This run uses the IHP SG13G2 PDK with a modified .lib file. The gates' delay, capacitance and power values were changed, so the results differ from those of the original IHP SG13G2. The other PDK files (.lef, .gds, wire RC) are unchanged.

===== config.mk =====
export PLATFORM = ihp-sg13g2
export DESIGN_NAME = mac_slot_sched_n_flat
export DESIGN_NICKNAME = d
export VERILOG_FILES = /design/src/rtl/mac_slot_sched_n_if.sv /design/src/rtl/mac_slot_sched_n.sv /design/src/flat_wrapper.sv
export SDC_FILE = /design/constraint.sdc
export NUM_CORES = 1
export LEC_CHECK = 0
export BUFFER_PORTS_ARGS = -buffer_cell sg13g2_buf_2
export CAP_MARGIN = 20
export CORE_UTILIZATION = 64
export CTS_CLUSTER_SIZE = 5
export DETAILED_ROUTE_END_ITERATION = 7
export LIB_FILES = /design/modified/sg13g2_stdcell_typ_1p20V_25C.lib
export PLACE_DENSITY_LB_ADDON = 0.25
export SKIP_CTS_REPAIR_TIMING = 1
export SYNTH_ARGS = -nofsm -noshare
export SYNTH_HDL_FRONTEND = slang
export SYNTH_SLANG_ARGS = --single-unit
export TNS_END_PERCENT = 20

===== constraint.sdc =====
create_clock -name clock -period 4.8 [get_ports clock]
set_input_delay 0.24 -clock clock [delete_from_list [all_inputs] [get_ports clock]]
set_output_delay 0.24 -clock clock [all_outputs]
set_load 0.005 [all_outputs]

===== src/rtl/mac_slot_sched_n_if.sv =====
// Purpose : command/status bundle between the reader-side decoder and the slotted tag MAC.
// Latency : pure wiring, no storage.
// Backpressure: none; every signal is level-sampled on MAC ticks by the scheduler.
// Ports (slave = scheduler side):
//   in  ord, ctg, cur_flag, cur_rand, cur_scheme, data_size_in
//   out sending, head, datacmd, working, no_slot, slot_sel
interface mac_slot_sched_n_if #(
    parameter int N_SLOTS = 8,
    parameter int LEN_W   = 6,
    parameter int RAND_W  = 24,
    parameter int SIZE_W  = 16
);
    localparam int SEL_W = (N_SLOTS > 1) ? $clog2(N_SLOTS) : 1;

    logic [1:0]               ord;
    logic [1:0]               ctg;
    logic [N_SLOTS-1:0]       cur_flag;
    logic [RAND_W-1:0]        cur_rand;
    logic [N_SLOTS*LEN_W-1:0] cur_scheme;
    logic [SIZE_W-1:0]        data_size_in;

    logic                     sending;
    logic                     head;
    logic                     datacmd;
    logic                     working;
    logic                     no_slot;
    logic [SEL_W-1:0]         slot_sel;

    modport master (
        output ord, ctg, cur_flag, cur_rand, cur_scheme, data_size_in,
        input  sending, head, datacmd, working, no_slot, slot_sel
    );

    modport slave (
        input  ord, ctg, cur_flag, cur_rand, cur_scheme, data_size_in,
        output sending, head, datacmd, working, no_slot, slot_sel
    );
endinterface


===== src/rtl/mac_slot_sched_n.sv =====
// Purpose : tag-side N-slot MAC scheduler: decodes beacon/scheme/heartbeat, picks a random
//           free slot and sequences header/data strobes for the backscatter modulator.
// Latency : everything advances once per MAC tick (CLK_DIV clocks); outputs are registered.
// Backpressure: none; commands are taken on an ord change while idle, ignored while busy.
// Ports:
//   clock, reset (async, active low)
//   bus.slave : ord/ctg command, cur_flag/cur_rand/cur_scheme/data_size_in context,
//               sending/head/datacmd strobes, working/no_slot/slot_sel status
module mac_slot_sched_n #(
    parameter int              N_SLOTS  = 8,
    parameter int              LEN_W    = 6,
    parameter int              ADDR_W   = 3,
    parameter logic [ADDR_W-1:0] MAC_ADDR = '0,
    parameter int              SIZE_W   = 16,
    parameter int              RAND_W   = 24,
    parameter int              CLK_DIV  = 50,
    parameter int              BCN_SLOT = 20,
    parameter int              BCN_WIN  = 160,
    parameter int              SCH_WIN  = 576
) (
    input logic               clock,
    input logic               reset,
    mac_slot_sched_n_if.slave bus
);
    localparam int SEL_W = (N_SLOTS > 1) ? $clog2(N_SLOTS) : 1;
    localparam int CNT_W = 10;
    localparam int DL_W  = LEN_W + 3;
    localparam int HB_W  = 1 + ADDR_W + SIZE_W;
    localparam int BC_W  = $clog2(HB_W + 1);
    localparam int DIV_W = (CLK_DIV > 1) ? $clog2(CLK_DIV) : 1;

    localparam logic [DIV_W-1:0] DIV_LAST   = DIV_W'(CLK_DIV - 1);
    localparam logic [SEL_W-1:0] SLOT_LAST  = SEL_W'(N_SLOTS - 1);
    localparam logic [CNT_W-1:0] CNT_MAX    = '1;
    localparam logic [CNT_W-1:0] BCN_SLOT_C = CNT_W'(BCN_SLOT);
    localparam logic [CNT_W-1:0] BCN_WIN_C  = CNT_W'(BCN_WIN);
    localparam logic [CNT_W-1:0] SCH_WIN_C  = CNT_W'(SCH_WIN);
    localparam logic [BC_W-1:0]  HLEN_BCN   = BC_W'(HB_W);
    localparam logic [BC_W-1:0]  HLEN_SCH   = BC_W'(1 + ADDR_W);

    typedef enum logic [3:0] {
        S_AWAIT_BCN,
        S_SCAN,
        S_PICK,
        S_WAIT,
        S_TX,
        S_GUARD,
        S_AWAIT_SCH,
        S_CALC,
        S_AWAIT_HB
    } state_t;

    state_t              state;
    logic [DIV_W-1:0]    div;
    logic [1:0]          memo;
    logic                is_sch;      // current window belongs to a scheme command
    logic [N_SLOTS-1:0]  flag_q;
    logic [3:0]          rd;
    logic [SIZE_W-1:0]   size_q;
    logic [SEL_W-1:0]    ptr;         // slot walker shared by SCAN, PICK and CALC
    logic [SEL_W:0]      free_cnt;
    logic [CNT_W-1:0]    counter;     // window counter, zeroed on WAIT entry
    logic [CNT_W-1:0]    start_q;     // TX start offset inside the window
    logic [DL_W-1:0]     dlen;
    logic [DL_W-1:0]     cursor;
    logic [SIZE_W-1:0]   data_sent;
    logic [HB_W-1:0]     sh;          // header shift register, MSB goes out first
    logic [BC_W-1:0]     bcnt;

    logic                sending_q;
    logic                head_q;
    logic                datacmd_q;
    logic                working_q;
    logic                no_slot_q;
    logic [SEL_W-1:0]    slot_q;

    // ---------------------------------------------------------------- helpers
    logic                tick;
    logic                accept;
    logic [SEL_W:0]      free_total;
    logic [LEN_W-1:0]    len_k;
    logic [15:0]         sum_ext;
    logic [CNT_W-1:0]    sum_sat;
    logic [CNT_W-1:0]    win;
    logic                win_hit;
    logic [CNT_W-1:0]    cnt_inc;
    logic [BC_W-1:0]     hlen;
    logic [SEL_W-1:0]    ptr_next;
    state_t              exit_state;
    logic                unused_rand;

    assign tick       = (div == DIV_LAST);
    assign accept     = (bus.ord != memo);
    // SCAN decides on the last slot in the same tick, so fold that slot in here.
    assign free_total = free_cnt + {{SEL_W{1'b0}}, ~flag_q[ptr]};
    assign len_k      = bus.cur_scheme[int'(ptr)*LEN_W +: LEN_W];
    assign sum_ext    = {6'd0, start_q} + {{(13-LEN_W){1'b0}}, len_k, 3'b000};
    // A saturated offset exceeds the scheme window, so such a slot never transmits.
    assign sum_sat    = (sum_ext > 16'd1023) ? CNT_MAX : sum_ext[CNT_W-1:0];
    assign win        = is_sch ? SCH_WIN_C : BCN_WIN_C;
    assign win_hit    = (counter >= win);
    assign cnt_inc    = (counter == CNT_MAX) ? counter : counter + 1'b1;
    assign hlen       = is_sch ? HLEN_SCH : HLEN_BCN;
    assign ptr_next   = (ptr == SLOT_LAST) ? '0 : ptr + 1'b1;
    assign exit_state = is_sch ? S_AWAIT_HB : S_AWAIT_SCH;
    // Only rand[3:0] seeds the pick; the rest of the word is deliberately ignored.
    assign unused_rand = ^bus.cur_rand;

    assign bus.sending  = sending_q;
    assign bus.head     = head_q;
    assign bus.datacmd  = datacmd_q;
    assign bus.working  = working_q;
    assign bus.no_slot  = no_slot_q;
    assign bus.slot_sel = slot_q;

    // ---------------------------------------------------------------- FSM
    always_ff @(posedge clock or negedge reset) begin
        if (!reset) begin
            state     <= S_AWAIT_BCN;
            div       <= '0;
            memo      <= '0;
            is_sch    <= 1'b0;
            flag_q    <= '0;
            rd        <= '0;
            size_q    <= '0;
            ptr       <= '0;
            free_cnt  <= '0;
            counter   <= '0;
            start_q   <= '0;
            dlen      <= '0;
            cursor    <= '0;
            data_sent <= '0;
            sh        <= '0;
            bcnt      <= '0;
            sending_q <= 1'b0;
            head_q    <= 1'b0;
            datacmd_q <= 1'b0;
            working_q <= 1'b0;
            no_slot_q <= 1'b0;
            slot_q    <= '0;
        end else begin
            div <= tick ? '0 : div + 1'b1;
            if (tick) begin
                case (state)
                    S_AWAIT_BCN: begin
                        if (accept) begin
                            memo <= bus.ord;
                            if (bus.ctg == 2'b01) begin
                                working_q <= 1'b1;
                                no_slot_q <= 1'b0;
                                flag_q    <= bus.cur_flag;
                                rd        <= bus.cur_rand[3:0];
                                size_q    <= bus.data_size_in;
                                is_sch    <= 1'b0;
                                counter   <= '0;
                                ptr       <= '0;
                                free_cnt  <= '0;
                                state     <= S_SCAN;
                            end
                        end
                    end

                    S_SCAN: begin
                        free_cnt <= free_total;
                        ptr      <= ptr_next;
                        if (ptr == SLOT_LAST) begin
                            if (free_total == '0) begin
                                no_slot_q <= 1'b1;
                                working_q <= 1'b0;
                                state     <= S_AWAIT_BCN;
                            end else begin
                                state <= S_PICK;
                            end
                        end
                    end

                    // Walk free slots cyclically; rd counts down once per free slot passed.
                    S_PICK: begin
                        ptr <= ptr_next;
                        if (!flag_q[ptr]) begin
                            if (rd == 4'd0) begin
                                slot_q  <= ptr;
                                start_q <= CNT_W'(ptr) * BCN_SLOT_C;
                                counter <= '0;
                                sh      <= {1'b0, MAC_ADDR, size_q};
                                state   <= S_WAIT;
                            end else begin
                                rd <= rd - 1'b1;
                            end
                        end
                    end

                    // The first header bit goes out on the tick that finds counter==start_q.
                    S_WAIT: begin
                        if (win_hit) begin
                            working_q <= 1'b0;
                            state     <= exit_state;
                        end else begin
                            counter <= cnt_inc;
                            if (counter == start_q) begin
                                head_q    <= sh[HB_W-1];
                                sh        <= sh << 1;
                                bcnt      <= BC_W'(1);
                                sending_q <= 1'b1;
                                datacmd_q <= 1'b0;
                                state     <= S_TX;
                            end
                        end
                    end

                    S_TX: begin
                        counter <= cnt_inc;
                        if (bcnt < hlen) begin
                            head_q <= sh[HB_W-1];
                            sh     <= sh << 1;
                            bcnt   <= bcnt + 1'b1;
                        end else if (is_sch && (cursor < dlen)) begin
                            // Data phase: strobe while payload remains, idle filler after.
                            cursor    <= cursor + 1'b1;
                            datacmd_q <= 1'b1;
                            if (data_sent < size_q) begin
                                sending_q <= 1'b1;
                                data_sent <= data_sent + 1'b1;
                            end else begin
                                sending_q <= 1'b0;
                            end
                        end else begin
                            sending_q <= 1'b0;
                            datacmd_q <= 1'b0;
                            // TX overran the window: leave now instead of guarding.
                            if (win_hit) begin
                                working_q <= 1'b0;
                                state     <= exit_state;
                            end else begin
                                state <= S_GUARD;
                            end
                        end
                    end

                    S_GUARD: begin
                        if (win_hit) begin
                            working_q <= 1'b0;
                            state     <= exit_state;
                        end else begin
                            counter <= cnt_inc;
                        end
                    end

                    S_AWAIT_SCH: begin
                        if (accept) begin
                            memo <= bus.ord;
                            if (bus.ctg == 2'b10) begin
                                working_q <= 1'b1;
                                is_sch    <= 1'b1;
                                ptr       <= '0;
                                start_q   <= '0;
                                dlen      <= '0;
                                cursor    <= '0;
                                state     <= S_CALC;
                            end
                        end
                    end

                    // One slot per tick: accumulate lengths before our slot, grab our own.
                    S_CALC: begin
                        ptr <= ptr_next;
                        if (ptr < slot_q) begin
                            start_q <= sum_sat;
                        end
                        if (ptr == slot_q) begin
                            dlen <= {len_k, 3'b000};
                        end
                        if (ptr == SLOT_LAST) begin
                            counter <= '0;
                            sh      <= {1'b1, MAC_ADDR, {SIZE_W{1'b0}}};
                            state   <= S_WAIT;
                        end
                    end

                    // Heartbeat has no window of its own, so working stays low here.
                    S_AWAIT_HB: begin
                        if (accept) begin
                            memo <= bus.ord;
                            if (bus.ctg == 2'b11) begin
                                if (data_sent == size_q) begin
                                    data_sent <= '0;
                                end
                                state <= S_AWAIT_BCN;
                            end
                        end
                    end

                    default: state <= S_AWAIT_BCN;
                endcase
            end
        end
    end
endmodule


===== src/flat_wrapper.sv =====
// flat-port wrapper written by rule: the top's interface ports become plain ports
module mac_slot_sched_n_flat 
#(
    parameter int              N_SLOTS  = 8,
    parameter int              LEN_W    = 6,
    parameter int              ADDR_W   = 3,
    parameter logic [ADDR_W-1:0] MAC_ADDR = '0,
    parameter int              SIZE_W   = 16,
    parameter int              RAND_W   = 24,
    parameter int              CLK_DIV  = 50,
    parameter int              BCN_SLOT = 20,
    parameter int              BCN_WIN  = 160,
    parameter int              SCH_WIN  = 576
)
  (clock, reset, bus_ord, bus_ctg, bus_cur_flag, bus_cur_rand, bus_cur_scheme, bus_data_size_in, bus_sending, bus_head, bus_datacmd, bus_working, bus_no_slot, bus_slot_sel);
  mac_slot_sched_n_if #(.N_SLOTS(N_SLOTS), .LEN_W(LEN_W), .RAND_W(RAND_W), .SIZE_W(SIZE_W)) bus_i ();
  input logic clock;
  input logic reset;
  input wire logic [$bits(bus_i.ord)-1:0] bus_ord;
  input wire logic [$bits(bus_i.ctg)-1:0] bus_ctg;
  input wire logic [$bits(bus_i.cur_flag)-1:0] bus_cur_flag;
  input wire logic [$bits(bus_i.cur_rand)-1:0] bus_cur_rand;
  input wire logic [$bits(bus_i.cur_scheme)-1:0] bus_cur_scheme;
  input wire logic [$bits(bus_i.data_size_in)-1:0] bus_data_size_in;
  output wire logic [$bits(bus_i.sending)-1:0] bus_sending;
  output wire logic [$bits(bus_i.head)-1:0] bus_head;
  output wire logic [$bits(bus_i.datacmd)-1:0] bus_datacmd;
  output wire logic [$bits(bus_i.working)-1:0] bus_working;
  output wire logic [$bits(bus_i.no_slot)-1:0] bus_no_slot;
  output wire logic [$bits(bus_i.slot_sel)-1:0] bus_slot_sel;
  assign bus_i.ord = bus_ord;
  assign bus_i.ctg = bus_ctg;
  assign bus_i.cur_flag = bus_cur_flag;
  assign bus_i.cur_rand = bus_cur_rand;
  assign bus_i.cur_scheme = bus_cur_scheme;
  assign bus_i.data_size_in = bus_data_size_in;
  assign bus_sending = bus_i.sending;
  assign bus_head = bus_i.head;
  assign bus_datacmd = bus_i.datacmd;
  assign bus_working = bus_i.working;
  assign bus_no_slot = bus_i.no_slot;
  assign bus_slot_sel = bus_i.slot_sel;
  mac_slot_sched_n #(.N_SLOTS(N_SLOTS), .LEN_W(LEN_W), .ADDR_W(ADDR_W), .MAC_ADDR(MAC_ADDR), .SIZE_W(SIZE_W), .RAND_W(RAND_W), .CLK_DIV(CLK_DIV), .BCN_SLOT(BCN_SLOT), .BCN_WIN(BCN_WIN), .SCH_WIN(SCH_WIN)) u_core (.clock(clock), .reset(reset), .bus(bus_i));
endmodule

===== ihp-sg13g2_excerpts/config.mk =====
# From ihp-sg13g2/config.mk (excerpt)
# A value set with ?= is a default, which the design's own settings replace.
export DONT_USE_CELLS += \
sg13g2_lgcp_1 \
sg13g2_sighold \
sg13g2_slgcp_1 \
sg13g2_dfrbp_2
export IO_PLACER_V ?= Metal2
export IO_PLACER_H ?= Metal3
export CORE_MARGIN ?= 17.5
export PLACE_DENSITY ?= 0.65
export MIN_ROUTING_LAYER    ?= Metal2
export MAX_ROUTING_LAYER    ?= Metal5

===== ihp-sg13g2_excerpts/tech.lef =====
# From ihp-sg13g2/lef/sg13g2_tech.lef (excerpt)
LAYER Metal1
  TYPE ROUTING ;
  DIRECTION HORIZONTAL ;
  PITCH 0.42 ;
  WIDTH 0.16 ;
END Metal1
LAYER Metal2
  TYPE ROUTING ;
  DIRECTION VERTICAL ;
  PITCH 0.48 ;
  WIDTH 0.20 ;
END Metal2
LAYER Metal3
  TYPE ROUTING ;
  DIRECTION HORIZONTAL ;
  PITCH 0.42 ;
  WIDTH 0.20 ;
END Metal3
LAYER Metal4
  TYPE ROUTING ;
  DIRECTION VERTICAL ;
  PITCH 0.48 ;
  WIDTH 0.20 ;
END Metal4
LAYER Metal5
  TYPE ROUTING ;
  DIRECTION HORIZONTAL ;
  PITCH 0.42 ;
  WIDTH 0.20 ;
END Metal5
# From ihp-sg13g2/lef/sg13g2_stdcell.lef (excerpt)
SITE CoreSite
  CLASS CORE ;
  SIZE 0.48 BY 3.78 ;
END CoreSite

===== ihp-sg13g2_excerpts/setRC.tcl =====
# From ihp-sg13g2/setRC.tcl (excerpt)
# Resistance in kohm and capacitance in pF, per um of wire. Final timing uses extracted values instead.
set_layer_rc -layer Metal2 -resistance 2.53519E-03 -capacitance 1.69121E-04
set_layer_rc -layer Metal3 -resistance 1.54329E-03 -capacitance 1.82832E-04
set_layer_rc -layer Metal4 -resistance 6.31424E-04 -capacitance 1.66454E-04
set_layer_rc -layer Metal5 -resistance 6.84051E-04 -capacitance 8.57431E-05
set_wire_rc -signal -resistance 2.07259E-03 -capacitance 1.73072E-04
set_wire_rc -clock -resistance 2.48603E-03 -capacitance 1.44812E-04

===== ihp-sg13g2_excerpts/modified/cells.lib =====
/* Modified .lib (not the original IHP SG13G2 values) */
/* An excerpt, not the whole library; the values are the modified ones that the flow read. It holds,
   for a selection of cell families, the type with the most total area after synthesis of run 1.
   Some cells of the worst setup path after synthesis of run 1 are included. Some of that path's
   arcs have their delay table, with only the index points near the path's slews and loads. Of an
   arc's conditions, only those that set its delay on the path are kept. Further tables are
   examples, with their first few index points only. Everything else is left out. */
/* /design/modified/sg13g2_stdcell_typ_1p20V_25C.lib (modified) */
library (sg13g2_stdcell_typ_1p20V_25C) {
  delay_model : table_lookup;
  capacitive_load_unit (1,pf);
  leakage_power_unit : "1pW";
  time_unit : "1ns";
  voltage_unit : "1V";
  input_threshold_pct_fall : 50;
  input_threshold_pct_rise : 50;
  nom_voltage : 1.2;
  output_threshold_pct_fall : 50;
  output_threshold_pct_rise : 50;
  slew_lower_threshold_pct_fall : 20;
  slew_lower_threshold_pct_rise : 20;
  slew_upper_threshold_pct_fall : 80;
  slew_upper_threshold_pct_rise : 80;
  power_lut_template (POWER_7x7ds1) {
    variable_1 : input_transition_time;
    variable_2 : total_output_net_capacitance;
  }
  lu_table_template (TIMING_DELAY_7x7ds1) {
    variable_1 : input_net_transition;
    variable_2 : total_output_net_capacitance;
  }
  power_lut_template (passive_POWER_7x1ds1) {
    variable_1 : input_transition_time;
  }
  cell (sg13g2_a21oi_1) {
    area : 9.072;
    cell_leakage_power : 198.045;
    pin (Y) {
      direction : "output";
      function : "!((A1*A2)+B1)";
    }
    pin (A1) {
      direction : "input";
      capacitance : 0.00310434;
      rise_capacitance : 0.0030755;
      fall_capacitance : 0.00313318;
    }
    pin (A2) {
      direction : "input";
      capacitance : 0.00314097;
      rise_capacitance : 0.00318869;
      fall_capacitance : 0.00309325;
    }
    pin (B1) {
      direction : "input";
      capacitance : 0.00296464;
      rise_capacitance : 0.00303726;
      fall_capacitance : 0.00289202;
    }
  }
  cell (sg13g2_a221oi_1) {
    area : 14.5152;
    pin (Y) {
      direction : "output";
      function : "!((A1*A2)+(B1*B2)+C1)";
      timing () {
        related_pin : "A2";
        timing_sense : negative_unate;
        timing_type : combinational;
        when : "(A1 * B1 * !B2 * !C1)";
        cell_rise (TIMING_DELAY_7x7ds1) {
          index_1 ("0.0186, 0.0966");
          index_2 ("0.001, 0.0234, 0.039");
          values ( \
            "0.130483, 0.350107, 0.50106", \
            "0.163777, 0.384783, 0.535964" \
          );
        }
      }
    }
    pin (A1) {
      direction : "input";
      capacitance : 0.00305555;
      rise_capacitance : 0.00302949;
      fall_capacitance : 0.00308161;
    }
    pin (A2) {
      direction : "input";
      capacitance : 0.00309254;
      rise_capacitance : 0.00314228;
      fall_capacitance : 0.00304282;
    }
    pin (B1) {
      direction : "input";
      capacitance : 0.00301227;
      rise_capacitance : 0.0030037;
      fall_capacitance : 0.00302084;
    }
    pin (B2) {
      direction : "input";
      capacitance : 0.00311121;
      rise_capacitance : 0.00317781;
      fall_capacitance : 0.00304462;
    }
    pin (C1) {
      direction : "input";
      capacitance : 0.00294158;
      rise_capacitance : 0.00302137;
      fall_capacitance : 0.00286178;
    }
  }
  cell (sg13g2_and2_1) {
    area : 9.072;
    cell_leakage_power : 165.132;
    pin (X) {
      direction : "output";
      function : "(A*B)";
      timing () {
        related_pin : "A";
        timing_sense : positive_unate;
        timing_type : combinational;
        cell_rise (TIMING_DELAY_7x7ds1) {
          index_1 ("0.0186, 0.0966");
          index_2 ("0.001, 0.0234, 0.039");
          values ( \
            "0.0583418, 0.118872, 0.157331", \
            "0.0866687, 0.148056, 0.186447" \
          );
        }
      }
    }
    pin (A) {
      direction : "input";
      capacitance : 0.00277139;
      rise_capacitance : 0.00277336;
      fall_capacitance : 0.00276941;
    }
    pin (B) {
      direction : "input";
      capacitance : 0.00276437;
      rise_capacitance : 0.00282256;
      fall_capacitance : 0.00270619;
    }
  }
  cell (sg13g2_buf_1) {
    area : 7.2576;
    cell_leakage_power : 168.785;
    pin (X) {
      direction : "output";
      function : "A";
    }
    pin (A) {
      direction : "input";
      capacitance : 0.00278397;
      rise_capacitance : 0.00282006;
      fall_capacitance : 0.00274788;
    }
  }
  cell (sg13g2_buf_2) {
    area : 9.072;
    pin (X) {
      direction : "output";
      function : "A";
      timing () {
        related_pin : "A";
        timing_sense : positive_unate;
        timing_type : combinational;
        cell_rise (TIMING_DELAY_7x7ds1) {
          index_1 ("0.0186, 0.0966, 0.174, 0.3294");
          index_2 ("0.001, 0.0468, 0.078");
          values ( \
            "0.0684033, 0.153966, 0.20736", \
            "0.11408, 0.200962, 0.254297", \
            "0.143634, 0.232323, 0.28574", \
            "0.186406, 0.280255, 0.332801" \
          );
        }
      }
    }
    pin (A) {
      direction : "input";
      capacitance : 0.00322169;
      rise_capacitance : 0.00327549;
      fall_capacitance : 0.00316789;
    }
  }
  cell (sg13g2_dfrbpq_1) {
    area : 48.9888;
    cell_leakage_power : 474.78;
    pin (Q) {
      direction : "output";
      function : "IQ";
      timing () {
        related_pin : "CLK";
        timing_sense : non_unate;
        timing_type : rising_edge;
        cell_rise (TIMING_DELAY_7x7ds1) {
          index_1 ("0.0186, 0.0966");
          index_2 ("0.001, 0.0234");
          values ( \
            "0.132865, 0.188323", \
            "0.164801, 0.220747" \
          );
        }
      }
    }
    pin (CLK) {
      direction : "input";
      capacitance : 0.0034621;
      rise_capacitance : 0.00371169;
      fall_capacitance : 0.00317091;
      internal_power () {
        rise_power (passive_POWER_7x1ds1) {
          index_1 ("0.0186, 0.0966, 0.174");
          values ( \
            "0.013698, 0.013219, 0.0132518" \
          );
        }
      }
    }
    pin (D) {
      direction : "input";
      capacitance : 0.00177452;
      rise_capacitance : 0.00176191;
      fall_capacitance : 0.00178715;
    }
    pin (RESET_B) {
      direction : "input";
      capacitance : 0.00635832;
      rise_capacitance : 0.00637074;
      fall_capacitance : 0.00634798;
    }
    ff (IQ,IQN) {
      clear : "RESET_B'";
      clocked_on : "CLK";
      next_state : "D";
    }
  }
  cell (sg13g2_inv_1) {
    area : 5.4432;
    cell_leakage_power : 107.735;
    pin (Y) {
      direction : "output";
      function : "!(A)";
      timing () {
        related_pin : "A";
        timing_sense : negative_unate;
        timing_type : combinational;
        cell_rise (TIMING_DELAY_7x7ds1) {
          index_1 ("0.0186, 0.0966");
          index_2 ("0.001, 0.0234, 0.039");
          values ( \
            "0.0222099, 0.0916887, 0.138388", \
            "0.0430201, 0.137569, 0.186129" \
          );
        }
      }
    }
    pin (A) {
      direction : "input";
      capacitance : 0.0026954;
      rise_capacitance : 0.00274405;
      fall_capacitance : 0.00264677;
    }
  }
  cell (sg13g2_mux2_1) {
    area : 18.144;
    cell_leakage_power : 421.24;
    pin (X) {
      direction : "output";
      function : "(!S*A0)+(S*A1)";
    }
    pin (A0) {
      direction : "input";
      capacitance : 0.00316983;
      rise_capacitance : 0.00321823;
      fall_capacitance : 0.00312141;
    }
    pin (A1) {
      direction : "input";
      capacitance : 0.00328846;
      rise_capacitance : 0.00333667;
      fall_capacitance : 0.00324024;
    }
    pin (S) {
      direction : "input";
      capacitance : 0.00575735;
      rise_capacitance : 0.00581011;
      fall_capacitance : 0.00570459;
    }
  }
  cell (sg13g2_mux4_1) {
    area : 38.1024;
    pin (X) {
      direction : "output";
      function : "(A0*(!S0*!S1))+(A1*(S0*!S1))+(A2*(!S0*S1))+(A3*(S0*S1))";
      timing () {
        related_pin : "S0";
        timing_sense : negative_unate;
        timing_type : combinational;
        when : "(A2 * !A3 * S1)";
        cell_fall (TIMING_DELAY_7x7ds1) {
          index_1 ("0.0966, 0.174");
          index_2 ("0.001, 0.0234, 0.039");
          values ( \
            "0.295379, 0.397191, 0.448012", \
            "0.327203, 0.428904, 0.479173" \
          );
        }
      }
    }
    pin (A0) {
      direction : "input";
      capacitance : 0.00317194;
      rise_capacitance : 0.0032215;
      fall_capacitance : 0.00312237;
    }
    pin (A1) {
      direction : "input";
      capacitance : 0.0031461;
      rise_capacitance : 0.00319263;
      fall_capacitance : 0.00309959;
    }
    pin (A2) {
      direction : "input";
      capacitance : 0.0031704;
      rise_capacitance : 0.00321799;
      fall_capacitance : 0.0031228;
    }
    pin (A3) {
      direction : "input";
      capacitance : 0.0032408;
      rise_capacitance : 0.00328706;
      fall_capacitance : 0.00319453;
    }
    pin (S0) {
      direction : "input";
      capacitance : 0.00940361;
      rise_capacitance : 0.011207;
      fall_capacitance : 0.00760027;
    }
    pin (S1) {
      direction : "input";
      capacitance : 0.00572058;
      rise_capacitance : 0.00578356;
      fall_capacitance : 0.00565759;
    }
  }
  cell (sg13g2_nand2_1) {
    area : 7.2576;
    cell_leakage_power : 134.055;
    pin (Y) {
      direction : "output";
      function : "!(A*B)";
      internal_power () {
        related_pin : "B";
        rise_power (POWER_7x7ds1) {
          index_1 ("0.0186, 0.0966");
          index_2 ("0.001, 0.0234");
          values ( \
            "0.00174552, 0.00187754", \
            "0.00160901, 0.00175573" \
          );
        }
      }
    }
    pin (A) {
      direction : "input";
      capacitance : 0.00279935;
      rise_capacitance : 0.00283981;
      fall_capacitance : 0.00275889;
    }
    pin (B) {
      direction : "input";
      capacitance : 0.00288878;
      rise_capacitance : 0.00300315;
      fall_capacitance : 0.00277439;
    }
  }
  cell (sg13g2_nand3_1) {
    area : 9.072;
    pin (Y) {
      direction : "output";
      function : "!(A*B*C)";
      timing () {
        related_pin : "B";
        timing_sense : negative_unate;
        timing_type : combinational;
        cell_fall (TIMING_DELAY_7x7ds1) {
          index_1 ("0.0966, 0.174");
          index_2 ("0.001, 0.0234");
          values ( \
            "0.0618547, 0.173991", \
            "0.0752208, 0.198597" \
          );
        }
      }
    }
    pin (A) {
      direction : "input";
      capacitance : 0.00279338;
      rise_capacitance : 0.00282827;
      fall_capacitance : 0.00275849;
    }
    pin (B) {
      direction : "input";
      capacitance : 0.00291921;
      rise_capacitance : 0.00302146;
      fall_capacitance : 0.00281695;
    }
    pin (C) {
      direction : "input";
      capacitance : 0.00288979;
      rise_capacitance : 0.00300724;
      fall_capacitance : 0.00277235;
    }
  }
  cell (sg13g2_nor2_1) {
    area : 7.2576;
    cell_leakage_power : 76.2896;
    pin (Y) {
      direction : "output";
      function : "!(A+B)";
    }
    pin (A) {
      direction : "input";
      capacitance : 0.00304068;
      rise_capacitance : 0.00301218;
      fall_capacitance : 0.00306918;
    }
    pin (B) {
      direction : "input";
      capacitance : 0.00291906;
      rise_capacitance : 0.00299277;
      fall_capacitance : 0.00284534;
    }
  }
  cell (sg13g2_nor4_2) {
    area : 21.7728;
    pin (Y) {
      direction : "output";
      function : "!(A+B+C+D)";
      timing () {
        related_pin : "C";
        timing_sense : negative_unate;
        timing_type : combinational;
        cell_rise (TIMING_DELAY_7x7ds1) {
          index_1 ("0.0186, 0.0966");
          index_2 ("0.001, 0.0468");
          values ( \
            "0.106128, 0.425147", \
            "0.133591, 0.45545" \
          );
        }
      }
    }
    pin (A) {
      direction : "input";
      capacitance : 0.00575888;
      rise_capacitance : 0.00569235;
      fall_capacitance : 0.0058254;
    }
    pin (B) {
      direction : "input";
      capacitance : 0.00571716;
      rise_capacitance : 0.00569981;
      fall_capacitance : 0.0057345;
    }
    pin (C) {
      direction : "input";
      capacitance : 0.00567206;
      rise_capacitance : 0.00570015;
      fall_capacitance : 0.00564397;
    }
    pin (D) {
      direction : "input";
      capacitance : 0.00553397;
      rise_capacitance : 0.00571868;
      fall_capacitance : 0.00534926;
    }
  }
  cell (sg13g2_o21ai_1) {
    area : 9.072;
    cell_leakage_power : 151.968;
    pin (Y) {
      direction : "output";
      function : "!((A1+A2)*B1)";
      timing () {
        related_pin : "A1";
        timing_sense : negative_unate;
        timing_type : combinational;
        cell_rise (TIMING_DELAY_7x7ds1) {
          index_1 ("0.0186, 0.0966, 0.174");
          index_2 ("0.001, 0.0234");
          values ( \
            "0.0715204, 0.239281", \
            "0.102023, 0.273954", \
            "0.121856, 0.303629" \
          );
        }
      }
      internal_power () {
        related_pin : "B1";
        rise_power (POWER_7x7ds1) {
          index_1 ("0.0186, 0.0966");
          index_2 ("0.001, 0.0234");
          values ( \
            "0.00201958, 0.00263202", \
            "0.00183669, 0.00235055" \
          );
        }
      }
    }
    pin (A1) {
      direction : "input";
      capacitance : 0.0032704;
      rise_capacitance : 0.00336025;
      fall_capacitance : 0.00318055;
    }
    pin (A2) {
      direction : "input";
      capacitance : 0.00324038;
      rise_capacitance : 0.00342171;
      fall_capacitance : 0.00305905;
    }
    pin (B1) {
      direction : "input";
      capacitance : 0.00311334;
      rise_capacitance : 0.00320063;
      fall_capacitance : 0.00302605;
    }
  }
  cell (sg13g2_or3_1) {
    area : 12.7008;
    cell_leakage_power : 146.308;
    pin (X) {
      direction : "output";
      function : "(A+B+C)";
      timing () {
        related_pin : "A";
        timing_sense : positive_unate;
        timing_type : combinational;
        cell_rise (TIMING_DELAY_7x7ds1) {
          index_1 ("0.0186, 0.0966, 0.174");
          index_2 ("0.001, 0.0234");
          values ( \
            "0.0690753, 0.141451", \
            "0.112823, 0.18562", \
            "0.142566, 0.216532" \
          );
        }
      }
    }
    pin (A) {
      direction : "input";
      capacitance : 0.00262017;
      rise_capacitance : 0.00263086;
      fall_capacitance : 0.0026095;
    }
    pin (B) {
      direction : "input";
      capacitance : 0.00255291;
      rise_capacitance : 0.00259002;
      fall_capacitance : 0.00251579;
    }
    pin (C) {
      direction : "input";
      capacitance : 0.00242711;
      rise_capacitance : 0.00252438;
      fall_capacitance : 0.00232985;
    }
  }
  cell (sg13g2_xnor2_1) {
    area : 14.5152;
    cell_leakage_power : 297.994;
    pin (Y) {
      direction : "output";
      function : "!(A^B)";
      timing () {
        related_pin : "A";
        timing_sense : non_unate;
        timing_type : combinational;
        cell_rise (TIMING_DELAY_7x7ds1) {
          index_1 ("0.0186, 0.0966, 0.174");
          index_2 ("0.001, 0.0234, 0.039");
          values ( \
            "0.0658193, 0.225562, 0.33438", \
            "0.0991447, 0.264485, 0.373744", \
            "0.119847, 0.298104, 0.408306" \
          );
        }
      }
    }
    pin (A) {
      direction : "input";
      capacitance : 0.00567801;
      rise_capacitance : 0.00571153;
      fall_capacitance : 0.00564449;
    }
    pin (B) {
      direction : "input";
      capacitance : 0.00513919;
      rise_capacitance : 0.00516071;
      fall_capacitance : 0.00511768;
    }
  }
}

Results with the modified .lib:
# Cells and area after synthesis of run 1, for the excerpt's cell types

Cells by type:

| library cell     | number | total area (sq um) |
|---|---|---|
| dfrbpq_1         | 131    | 6417.5 |
| o21ai_1          | 129    | 1170.3 |
| nand2_1          | 98     | 711.2 |
| mux2_1           | 39     | 707.6 |
| a21oi_1          | 76     | 689.5 |
| mux4_1           | 14     | 533.4 |
| nor2_1           | 59     | 428.2 |
| xnor2_1          | 28     | 406.4 |
| nand3_1          | 37     | 335.7 |
| buf_1            | 41     | 297.6 |
| inv_1            | 50     | 272.2 |
| and2_1           | 24     | 217.7 |
| buf_2            | 24     | 217.7 |
| or3_1            | 6      | 76.2 |
| a221oi_1         | 3      | 43.5 |
| nor4_2           | 1      | 21.8 |
| other types (21) | 194    | 2240.1 |
| total            | 954    | 14786.7 |

# Worst setup path after synthesis of run 1, arc by arc

No wires, ideal clock.

Kind: register -> register
Clock arrival at the launching flip-flop: 0.0000 ns

Arc by arc:

| library cell | timing arc | transitions  | input slew (ns) | load capacitance (pF) | arc delay (ns) | output arrival (ns) |
|---|---|---|---|---|---|---|
| dfrbpq_1     | CLK to Q   | rise to rise | 0.0000          | 0.0213                | 0.1755         | 0.1755 |
| buf_16       | A to X     | rise to rise | 0.0809          | 0.0442                | 0.1155         | 0.2910 |
| buf_4        | A to X     | rise to rise | 0.0338          | 0.0648                | 0.1601         | 0.4510 |
| mux4_1       | S0 to X    | rise to fall | 0.0975          | 0.0062                | 0.3192         | 0.7703 |
| a21oi_2      | A2 to Y    | fall to rise | 0.0609          | 0.0229                | 0.1450         | 0.9152 |
| nand3_1      | B to Y     | rise to fall | 0.1336          | 0.0030                | 0.0790         | 0.9942 |
| a221oi_1     | A2 to Y    | fall to rise | 0.0497          | 0.0033                | 0.1661         | 1.1603 |
| buf_2        | A to X     | rise to rise | 0.1235          | 0.0205                | 0.1615         | 1.3218 |
| buf_2        | A to X     | rise to rise | 0.0684          | 0.0308                | 0.1539         | 1.4757 |
| a21oi_1      | A1 to Y    | rise to fall | 0.0903          | 0.0056                | 0.0972         | 1.5729 |
| nor4_2       | C to Y     | fall to rise | 0.0706          | 0.0018                | 0.1298         | 1.7027 |

Data arrival time: 1.7027 ns
Data required time: 4.6808 ns
Slack: 2.9782 ns

Results with the modified .lib:
==> results.md, run 1 <==
* Fmax at 0.3603 GHz
* Endpoints failing hold at 0
* Reg2Reg Depth at 6
* Fin worst setup slack at slightly above 2 ns
* CP Capture Type: flop
* Tap cells at 0
* Vias in the first global route at approximately 7,000
* Violated checks: fanout limit
* Mapped Nets at roughly 1,100
* Count of antenna-violating nets left after detailed routing at 0
* Clock buffer count from CTS at ~50
* Worst slack at placement at 2.167 ns
* Sequential area share after synthesis at a little over two fifths
* Top-level I/O count at 110
* Startpoint type of the worst setup path: flop
* Post-layout min period at ~2.8 ns
* Number of slew-limit violations in the final report at 0
* HPWL Detailed at between 20,000 and 25,000 um
* Number of instances in the synthesized netlist at about 950
* Total routing resource utilization after global routing at a little under an eighth
* Pins over their fanout limit at 1
* CP Data Arrival Time at 3.17 ns
* Slew headroom at between 50% and 60%
* Horizontal extent of the die at 187.0 um
* Number of remaining DRC errors at 0
* Final-layout fill cell count at around 880
* Number of register bits inferred by synthesis at between 100 and 150
* CP max FO at 8
* Vias after detailed routing at 7,576
* Leading cell types in the layout, fill and taps excluded: sg13g2_dfrbpq_1 (131), sg13g2_o21ai_1 (129), sg13g2_nand2_1 (98)
* Growth of design area from synthesis to finish at 17.88%
* Initial antenna violation count at 0
* Die height at 187.0 um
* GPL Wtd Cong at approximately 0.6
* Ant. Diodes at 0
* Root buf cell: sg13g2_buf_8
* Htree depth at 5
* Unrepaired setup endpoints after global routing: no
* Total area of sequential cells at ~6400 um2
* Worst ir drop on vdd at 0.002686 V
* Reg2reg start: u_core.div[1]$_DFF_PN0_
* Wire length of the first global-routing pass at between 40,000 and 50,000 um
* R2R setup slack at slightly above 2 ns
* Reg2Reg Capture Point: u_core.flag_q[6]$_DFFE_PN0P_
* Setup violators final at 0
* Layout cell share with drive strength beyond 1 at 13.58%
* Hold WC Path Type: primary input to asynchronous set/reset pin
* Maximum capacitance violations at 0
* Via/cell ratio at slightly below 7
* Remaining global-route overflow at 0
* Origin of the worst setup path: u_core.div[1]$_DFF_PN0_
* Worst Path Class, Setup: flop to flop
* Portion of the clock cycle consumed by the worst path in the final layout at between 50% and 60%
* Average wire length per cell after detail routing at between 20 and 30 um
* Fin Clk Skew at slightly below 0.01 ns
* Initial core utilization at around 66%
* Final design area excluding fillers at ~17,000 um2
* Post-synthesis average cell area at roughly 16 um2
* Netlist cell types at 37
* Routed wire length at ~31,000 um
* Mapped cell area at 14,790 um2
* Reg clk slew, reported paths at about 0.030 ns
* Yosys warning total at 1
* Core footprint at roughly 22,000 um2
* Number of buffer cells added on primary ports at 89
* Clock sinks at around 130
* Status: complete, but fails checks
* Layout Nets at ~1,200
* Latest clock arrival within the worst-skew pair at 0.51 ns
* DRC marker count from the first detailed-route iteration at approximately 530
* Total iterations of the first detailed-routing run at 5
* Transition time at the pin with the least slew margin at between 1 and 1.5 ns
* Clock tree from TritonCTS: done
* Placed instance area at 15,410 um2
* Critical Path RT at about 5.2 ns
* Maximum number of pins on one net before global-route repair at 17
* Clock Path Buffers at 3
* Power per cell area at about 190 nW/um2
* DIE AREA at ~35,000 um2
* Setup total negative slack at 0 ns
* Most common cell after layout, fill and taps aside: sg13g2_dfrbpq_1
* Footprint of the multi-input gates at 7432 um2
* Row count at 39
* Static leakage at about 600 nW
[flip-flops by register name, summed over array words and instances, names as in the netlist, 6 cells and up]
| name | cells |
|---|---|
| u_core.sh | 20 |
| u_core.cursor | 9 |
| u_core.flag_q | 8 |
| u_core.dlen | 6 |
| u_core.counter | 10 |
| u_core.start_q | 9 |
| u_core.size_q | 16 |
| u_core.data_sent | 16 |
| u_core.div | 6 |
[cell usage after synthesis]
| library cell | count | area share, % |
|---|---|---|
| sg13g2_mux2_1 | 39 | 4.8 |
| sg13g2_nor3_1 | 24 | 1.5 |
| sg13g2_nand3b_1 | 6 | 0.52 |
| sg13g2_a21o_1 | 21 | 1.8 |
| sg13g2_buf_1 | 41 | 2.0 |
| sg13g2_dfrbpq_1 | 131 | 43 |
| sg13g2_and3_1 | 13 | 1.1 |
| sg13g2_nor4_1 | 9 | 0.66 |
| sg13g2_or4_1 | 3 | 0.29 |
| sg13g2_buf_16 | 1 | 0.31 |
| sg13g2_nor2_2 | 1 | 0.074 |
| sg13g2_xor2_1 | 9 | 0.88 |
| sg13g2_nor2_1 | 59 | 2.9 |
| sg13g2_mux4_1 | 14 | 3.6 |
| sg13g2_a22oi_1 | 18 | 1.3 |
| sg13g2_mux2_2 | 3 | 0.40 |
| sg13g2_inv_1 | 50 | 1.8 |
| sg13g2_and4_1 | 7 | 0.69 |
| sg13g2_nor4_2 | 1 | 0.15 |
| sg13g2_o21ai_1 | 129 | 7.9 |
| sg13g2_nand2b_1 | 23 | 1.4 |
| sg13g2_buf_8 | 2 | 0.32 |
| sg13g2_nand4_1 | 20 | 1.5 |
| sg13g2_a221oi_1 | 3 | 0.29 |
| sg13g2_nor2b_1 | 17 | 1.0 |
| sg13g2_buf_4 | 4 | 0.39 |
| sg13g2_nand3_1 | 37 | 2.3 |
| sg13g2_nor3_2 | 1 | 0.11 |
| sg13g2_buf_2 | 24 | 1.5 |
| sg13g2_a21oi_2 | 3 | 0.29 |
| sg13g2_or3_1 | 6 | 0.52 |
| sg13g2_nand2_1 | 98 | 4.8 |
| sg13g2_or2_1 | 8 | 0.49 |
| sg13g2_nand2_2 | 1 | 0.074 |
| sg13g2_a21oi_1 | 76 | 4.7 |
| sg13g2_and2_1 | 24 | 1.5 |
| sg13g2_xnor2_1 | 28 | 2.7 |
[through the flow]
| stage | util (%) | std cells | hold WS (ns) | power (mW) |
|---|---|---|---|---|
| after global placement | 68.91 | 1037 | 0.2345 | 1.942 |
| after detailed placement | 68.91 | 1037 | 0.2409 | 1.945 |
| final | 77.95 | 1119 | 0.1612 | 3.390 |
| after CTS | 75.76 | 1089 | -0.1349 | 3.372 |
| after floorplan | - | 954 | 0.2270 | 1.894 |
| after global routing | 77.95 | 1119 | 0.1596 | 3.454 |
[cells by family (layout without fill, tap and decap cells)]
kind of cell,count (synthesis),after routing,synth area share [%]
xor gates and xnor gates,37,37,3.632
AOI/OAI and AO/OA,250,250,16.29
buffers and inverters,122,287,6.344
muxes,56,56,8.798
DFF,131,131,43.40
and+or+nand+nor,358,358,21.53
[where the power goes]
part           internal, mW  switching (mW)
Combinational        0.0627          0.0583
Clock                 0.967           0.474
Sequential             1.82         0.00550
[per-layer routing]
layer / GRT usage [%] / vias up / routed length, um
Metal1: - / 3778 / -
Metal2: 29.90 / 3465 / 17200
Metal3: 16.71 / 327 / 12330
Metal4: 0.5133 / 6 / 1880
Metal5: 0 / - / 44
[worst max-delay path by stage]
stage	to	cells after the start
floorplan	u_core.start_q[8]$_DFFE_PN0P_	10
global placement	u_core.flag_q[2]$_DFFE_PN0P_	6
detailed placement	u_core.flag_q[2]$_DFFE_PN0P_	6
CTS	u_core.size_q[3]$_DFFE_PN0P_	6
global route	u_core.flag_q[4]$_DFFE_PN0P_	6
finish	u_core.flag_q[6]$_DFFE_PN0P_	6
[cell type report]
class	count	share of cell area, %
clock buffers	52	8.785
inverters	50	1.561
multi-input cells	701	42.64
flip-flops and latches	131	36.82
repair buffers	185	10.20
[worst max-delay path, stage by stage, from the launching register on]
cell	delay, ns
sg13g2_dfrbpq_1	0.20
sg13g2_nor3_2	0.17
sg13g2_nand4_1	0.35
sg13g2_nand2b_1	0.19
sg13g2_nor4_1	0.95
sg13g2_buf_1	0.50
sg13g2_mux2_1	0.30
(Power assumes the default switching activity.)
==> run 2, diff against run 1 <==
Settings changed: CORE_UTILIZATION 64 to 59.
Clock period 4.8 ns to 2.84 ns, I/O delays scaled along.
Results with the modified .lib:
==> run 2 against run 1 <==
Compared with the run above: the flow still finishes with violations (fanout limit); sequential share of layout area is 0.19 points lower; worst hold slack worse by 0.092 ns; fmax is 21% higher; non-clock buffer count is 10 higher; first-iteration DRC count is 6.7% lower; final cell count is 0.89% higher; global-route usage is 0.95 points lower; clock power is 69% higher; clock skew is 0.0019 ns higher; critical path type unchanged; largest power group unchanged.
==> results.md, run 2 (synthesis results as in run 1) <==
* GPL Wtd Cong at 0.5352
* Clock Path Buffers at 3
* Transition time at the pin with the least slew margin at around 0.55 ns
* Worst Path Class, Setup: flop to flop
* Number of buffer cells added on primary ports at 89
* Total placed cells including tap cells at roughly 1,000
* Initial antenna violation count at 0
* Most common cell after layout, fill and taps aside: sg13g2_dfrbpq_1
* Top-level I/O count at 110
* Largest Register: u_core.sh
* Crit-path slowest cell: sg13g2_buf_1
* Htree depth at 5
* Root buf cell: sg13g2_buf_8
* DRC marker count from the first detailed-route iteration at about 490
* Final-layout fill cell count at around 1,100
* Setup violators final at 0
* Metal2 demand-to-capacity share in global routing at around 28%
* Static leakage at 762.8 nW
* Metal3 layer usage reported by global route at roughly 15%
* Tap cells at 0
* Status: complete, but fails checks
* Pins over their fanout limit at 1
* Largest stage delay, worst path at 0.34 ns
* HPWL Detailed at 21,710 um
* Die height at around 190 um
* Worst ir drop on vdd at ~0.024 V
* Horizontal extent of the die at between 150 and 200 um
* Wire length of the first global-routing pass at ~46,000 um
* Total routing resource utilization after global routing at 10.47%
* Startpoint type of the worst setup path: flop
* Clock tree from TritonCTS: done
* Core footprint at 24,470 um2
* Growth of design area from synthesis to finish at 18.49%
* Routed wire length at 30,310 um
* Layout cell share with drive strength beyond 1 at 13.64%
* Number of flip-flops under the largest register name at 20
* Fmax at about 0.44 GHz
* Layout Nets at roughly 1,200
* Average wire length per cell after detail routing at about 27 um
* Unrepaired setup endpoints after global routing: no
* Number of slew-limit violations in the final report at 0
* Latest clock arrival within the worst-skew pair at about 0.5 ns
* R2R setup slack at approximately 0.56 ns
* CP max FO at 8
* Setup total negative slack at 0 ns
* Fin Clk Skew at ~0.012 ns
* DIE AREA at roughly 37,000 um2
* Total iterations of the first detailed-routing run at 4
* Number of remaining DRC errors at 0
* CP Data Arrival Time at about 2.7 ns
* Global Route Metal4 Usage at less than 1%
* Clock buffer count from CTS at between 40 and 50
* Initial core utilization at ~60%
* Row count at approximately 40
* Maximum capacitance violations at 0
* Worst-path cell chain: buf_1 -> buf_1 -> mux4_1 -> mux2_2 -> nand2_1 -> and3_1 -> o21ai_1 -> a21o_1 -> a21o_1 -> a21oi_1 -> nor4_2
* Largest registers: u_core.sh (20), u_core.data_sent (16), u_core.size_q (16)
* Post-layout min period at between 2 and 2.5 ns
* Via/cell ratio at 6.659
* Clock sinks at roughly 130
* Cell Count, Final, Fillers Out at about 1,100
* Remaining global-route overflow at 0
* Slew headroom at between 70% and 80%
* Leading cell types in the layout, fill and taps excluded: sg13g2_dfrbpq_1 (131), sg13g2_o21ai_1 (129), sg13g2_nand2_1 (98)
* Portion of the clock cycle consumed by the worst path in the final layout at 80.45%
* Endpoints failing hold at 0
* Hold WC Path Type: primary input to flop
* Vias after detailed routing at 7,518
* Busiest layer in global routing: Metal2
* Ant. Diodes at 0
* CP Capture Type: flop
* Vias in the first global route at 7,114
* Critical Path RT at around 3.2 ns
* Count of antenna-violating nets left after detailed routing at 0
* Reg clk slew, reported paths at around 0.04 ns
* Maximum number of pins on one net before global-route repair at 17
* Power per cell area at roughly 330 nW/um2
* Violated checks: fanout limit
==> run 2: cell types whose count changed in the layout (fill, tap and decap cells not counted) <==
| cell | delta |
|---|---|
| sg13g2_buf_2 | +1 |
| sg13g2_buf_4 | +1 |
| sg13g2_dlygate4sd3_1 | +1 |
| sg13g2_buf_1 | +7 |
==> run 2: area by class of cell <==
cell class              instances  area (um2)  area share (%)
clock buffers                  52        1531           8.740
inverters                      50       272.2           1.553
multi-input cells             701        7432           42.41
flip-flops and latches        131        6418           36.63
repair buffers                195        1869           10.67
==> run 2: metal layers <==
metal / vias up / routed length (um)
Metal5: - / 12
Metal3: 305 / 11930
Metal4: 2 / 1909
Metal1: 3793 / -
Metal2: 3418 / 16450
==> run 2: per-stage QoR <==
stage	util [%]	power (mW)	instance area (um2)	worst slack [ns]	hold slack (ns)
after floorplan	-	3.201	14790	1.018	0.2232
after global placement	63.27	3.283	15480	0.6745	0.2353
after detailed placement	63.27	3.289	15480	0.6188	0.2389
after CTS	69.52	5.711	17020	0.5991	-0.2345
after global routing	71.59	5.857	17520	0.3886	0.07709
final	71.59	5.736	17520	0.5552	0.06933
==> run 2: where the power goes <==
group,switching [mW],internal (mW)
combinational,0.0957,0.107
sequential,0.00955,3.08
clock,0.810,1.63
total,0.915,4.82
==> run 2: worst paths after layout <==
kind	end	start	cells after the start
worst max-delay path	u_core.start_q[8]$_DFFE_PN0P_	u_core.ptr[2]$_DFFE_PN0P_	11
worst min-delay path	u_core.is_sch$_DFFE_PN0P_	bus_ctg[1]	5
worst max register to register	u_core.start_q[8]$_DFFE_PN0P_	u_core.ptr[2]$_DFFE_PN0P_	11
worst min register to register	u_core.sh[15]$_DFFE_PN0P_	u_core.sh[15]$_DFFE_PN0P_	2
max in group asynchronous	u_core.sh[16]$_DFFE_PN0P_	reset	5
min in group asynchronous	u_core.bcnt[0]$_DFFE_PN0P_	reset	2
==> run 2: worst max-delay path, delay by kind of cell (launching register included) <==
family,cells,cell delay (ns)
compound gates,4,0.67
buf+inv,2,0.57
flops,1,0.21
mux,2,0.39
simple gates,3,0.31
==> run 3, diff against run 2 <==
Settings changed: ABC_AREA set to 1, CORE_UTILIZATION 59 to 54.
Clock period 2.84 ns to 2.1 ns, I/O delays scaled along.
Results with the modified .lib:
==> run 3 against run 2 <==
Compared with the run above: clock-buffer cell count unchanged; sequential share of layout area down 0.99 points; highest routed layer unchanged; worst hold slack worse by 0.080 ns; synthesized area up 1.9%; utilization down 5.1 points; synthesized cell count up 19%; the flow finishes with violations (hold timing, fanout limit); first-iteration DRC count down 27%; power up 33%; final cell count up 19%; non-clock buffer count up 8.
==> results.md, run 3 <==
* Fin worst setup slack at 0.2859 ns
* Endpoint of the most critical setup path: u_core.start_q[1]$_DFFE_PN0P_
* CP Capture Type: flop
* Status: complete, but fails checks
* Largest stage delay, worst path at 0.22 ns
* Metal3 wire len at around 12,000 um
* Sequential area share after synthesis at between 40% and 50%
* Growth of design area from synthesis to finish at 19.53%
* Power per cell area at 423.2 nW/um2
* HPWL Detailed at between 20,000 and 25,000 um
* DRT Metal2 WL at 16,430 um
* Number of register bits inferred by synthesis at roughly 130
* Number of gates on the worst path with buffers counted at 23
* Number of buffer cells added on primary ports at roughly 90
* Seq pwr share at ~54%
* Setup violators final at 0
* Critical Path RT at about 2.5 ns
* Transition time at the pin with the least slew margin at approximately 0.47 ns
* Wire length of the first global-routing pass at between 40,000 and 50,000 um
* Leading area contributor after synthesis: sg13g2_dfrbpq_1
* Horizontal extent of the die at approximately 200 um
* Slew headroom at just over 80%
* Post-layout min period at 1.814 ns
* Final design area excluding fillers at around 18,000 um2
* Number of remaining DRC errors at 0
* Netlist cell types at 31
* Mapped cell area at between 15,000 and 20,000 um2
* Most used standard cells in the synthesized netlist: sg13g2_nand2_1 (299), sg13g2_inv_1 (180), sg13g2_dfrbpq_1 (131)
* Average wire length per cell after detail routing at 21.90 um
* Maximum capacitance violations at 0
* Fin Clk Skew at 0.007530 ns
* Htree depth at 5
* Worst ir drop on vdd at 0.01157 V
* Portion of the clock cycle consumed by the worst path in the final layout at between 80 and 90%
* Clock tree from TritonCTS: done
* Crit-path slowest cell: sg13g2_dfrbpq_1
* Int Power at about 6.4 mW
* Clock buffer count from CTS at 49
* Metal4 wirelength from detailed routing at roughly 1100 um
* Ant. Diodes at 0
* Leading cell types in the layout, fill and taps excluded: sg13g2_nand2_1 (299), sg13g2_inv_1 (180), sg13g2_dfrbpq_1 (131)
* Top-level I/O count at 110
* Most common cell after layout, fill and taps aside: sg13g2_nand2_1
* Clock Path Buffers at 3
* Latest clock arrival within the worst-skew pair at 0.51 ns
* Net switching power at between 1 and 1.5 mW
* Initial core utilization at a little under three fifths
* Reg clk slew, reported paths at approximately 0.030 ns
* Largest Register: u_core.sh
* Final-layout fill cell count at roughly 1,400
* Largest registers: u_core.sh (20), u_core.data_sent (16), u_core.size_q (16)
* Root buf cell: sg13g2_buf_8
* Number of instances in the synthesized netlist at 1,131
* Beginning of the worst hold path: bus_cur_scheme[20]
* Total iterations of the first detailed-routing run at 5
* CP max FO at 8
* Hold WC Path Type: primary input to flop
* Reg2Reg Capture Point: u_core.start_q[1]$_DFFE_PN0P_
* Fmax at about 0.55 GHz
* Reg2Reg Depth at 23
* Yosys warning total at 1
* Origin of the worst setup path: u_core.ptr[0]$_DFFE_PN0P_
* GPL Wtd Cong at roughly 0.48
* Via/cell ratio at 5.744
* Row count at 43
* Worst-path cell chain: inv_2 -> buf_2 -> buf_1 -> nand3_1 -> nand2_1 -> inv_1 -> nand3_1 -> nand3_1 -> inv_1 -> nand3_1 -> nand2_1 -> nand2_1 -> nand2_1 -> nand2_2 -> nand2_1 -> nand2_1 -> nand2_1 -> nand2_1 -> nand2_2 -> nand3_1 -> nand2_1 -> nand2_1 -> inv_1
* Layout cell share with drive strength beyond 1 at 15.03%
* Startpoint type of the worst setup path: flop
* Core footprint at ~27,000 um2
* Static leakage at roughly 940 nW
* Reg2reg start: u_core.ptr[0]$_DFFE_PN0P_
* Post-synthesis average cell area at ~13 um2
* Count of antenna-violating nets left after detailed routing at 0
* CP Data Arrival Time at between 2 and 2.5 ns
* Number of slew-limit violations in the final report at 0
* Placed instance area at 15,840 um2
* Most common flop cell mapped by yosys: sg13g2_dfrbpq_1
* Most Frequent Cell on Critical Path: sg13g2_nand2_1
* Net switching share of the total power at approximately 16%
* Cell type group with the largest total delay on the critical path: simple AND/OR/NAND/NOR gates
* Vias in the first global route at between 7,000 and 8,000
* Area share of the largest cell type after synthesis at between 40% and 50%
* Clock sinks at 131
* Number of flip-flops under the largest register name at 20
* Tap cells at 0
* Mapped Nets at between 1,000 and 1,500
* Endpoints failing hold at 3
* Pins over their fanout limit at 1
* Total placed cells including tap cells at around 1,300
* Layout Nets at around 1,400
* DRC marker count from the first detailed-route iteration at 360
* Top-count cell post-synth: sg13g2_nand2_1
* Post-route worst hold slack at -0.01033 ns
* R2R setup slack at between 0.2 and 0.3 ns
* Clock group share of total power at between 40 and 50%
* Die height at 202.0 um
* Routed wire length at 29,440 um
* Cell Count, Final, Fillers Out at around 1,300
* Total routing resource utilization after global routing at 9.562%
* Violated checks: hold timing, fanout limit
* DIE AREA at between 40,000 and 50,000 um2
* Worst Path Class, Setup: flop to flop
* Buffer and inverter count on the worst path at 6
* Main area contributors after synthesis: sg13g2_dfrbpq_1 (43%), sg13g2_nand2_1 (14%), sg13g2_o21ai_1 (7.8%), sg13g2_inv_1 (6.5%), sg13g2_nand3_1 (6.0%)
* Initial antenna violation count at 0
* Worst slack at placement at slightly above 0.3 ns
* Maximum number of pins on one net before global-route repair at 17
* Remaining global-route overflow at 0
* Vias after detailed routing at around 7,700
* Combinational share of power at between 3 and 4%
-- run 3: worst register-to-register path: stages, from the launching register on --
cell and delay [ns]:
sg13g2_dfrbpq_1 0.22, sg13g2_inv_2 0.08, sg13g2_buf_2 0.15, sg13g2_buf_1 0.22, sg13g2_nand3_1 0.09, sg13g2_nand2_1 0.04, sg13g2_inv_1 0.04, sg13g2_nand3_1 0.04
sg13g2_nand3_1 0.08, sg13g2_inv_1 0.07, sg13g2_nand3_1 0.09, sg13g2_nand2_1 0.04, sg13g2_nand2_1 0.06, sg13g2_nand2_1 0.04, sg13g2_nand2_2 0.04, sg13g2_nand2_1 0.03
sg13g2_nand2_1 0.06, sg13g2_nand2_1 0.03, sg13g2_nand2_1 0.05, sg13g2_nand2_2 0.04, sg13g2_nand3_1 0.07, sg13g2_nand2_1 0.04, sg13g2_nand2_1 0.05, sg13g2_inv_1 0.04
-- run 3: routing by layer --
layer / global-route usage [%] / part of all wire (%) / vias to the layer above
Metal5: 0 / 0.099 / -
Metal4: 0.1948 / 3.8 / 5
Metal3: 14.48 / 40 / 217
Metal2: 24.75 / 56 / 3387
Metal1: - / - / 4111
-- run 3: final cells by class --
type	count	area (um2)	share of cell area (%)
multi-input cells	756	6880	38.21
clock buffers	52	1531	8.504
flip-flops and latches	131	6418	35.64
inverters	202	1172	6.509
repair buffers	203	2007	11.14
-- run 3: stage by stage --
| stage | setup TNS (ns) | power, mW | util, % |
|---|---|---|---|
| after floorplan | 0 | 4.216 | - |
| after global placement | 0 | 4.321 | 58.51 |
| after detailed placement | 0 | 4.324 | 58.51 |
| after CTS | 0 | 7.600 | 64.17 |
| after global routing | -0.001261 | 7.798 | 66.52 |
| final | 0 | 7.622 | 66.52 |
-- run 3: worst min-delay path by stage --
stage	cells after the start	slack (ns)	endpoint
floorplan	0	0.19	u_core.bcnt[0]$_DFFE_PN0P_
global placement	1	0.24	u_core.div[0]$_DFF_PN0_
detailed placement	2	0.24	u_core.bus.working$_DFFE_PN0P_
CTS	2	-0.21	u_core.size_q[12]$_DFFE_PN0P_
global route	5	0.003	u_core.dlen[5]$_DFFE_PN0P_
finish	5	-0.01	u_core.dlen[5]$_DFFE_PN0P_
-- run 3: kinds of logic after synthesis --
| group | after synthesis | share of synthesized area (%) |
|---|---|---|
| buffers and inverters | 244 | 11.73 |
| AOI/OAI and AO/OA | 151 | 9.309 |
| and+or+nand+nor | 550 | 30.36 |
| DFF | 131 | 42.60 |
| muxes | 29 | 3.493 |
| xor gates and xnor gates | 26 | 2.505 |
-- run 3: power groups by stage --
stage	Clock (mW)	Sequential [mW]	Combinational (mW)
after floorplan	0	4.13	0.0894
after global placement	0	4.12	0.197
after detailed placement	0	4.12	0.200
after CTS	3.31	4.08	0.202
after global routing	3.45	4.08	0.269
final	3.29	4.08	0.246
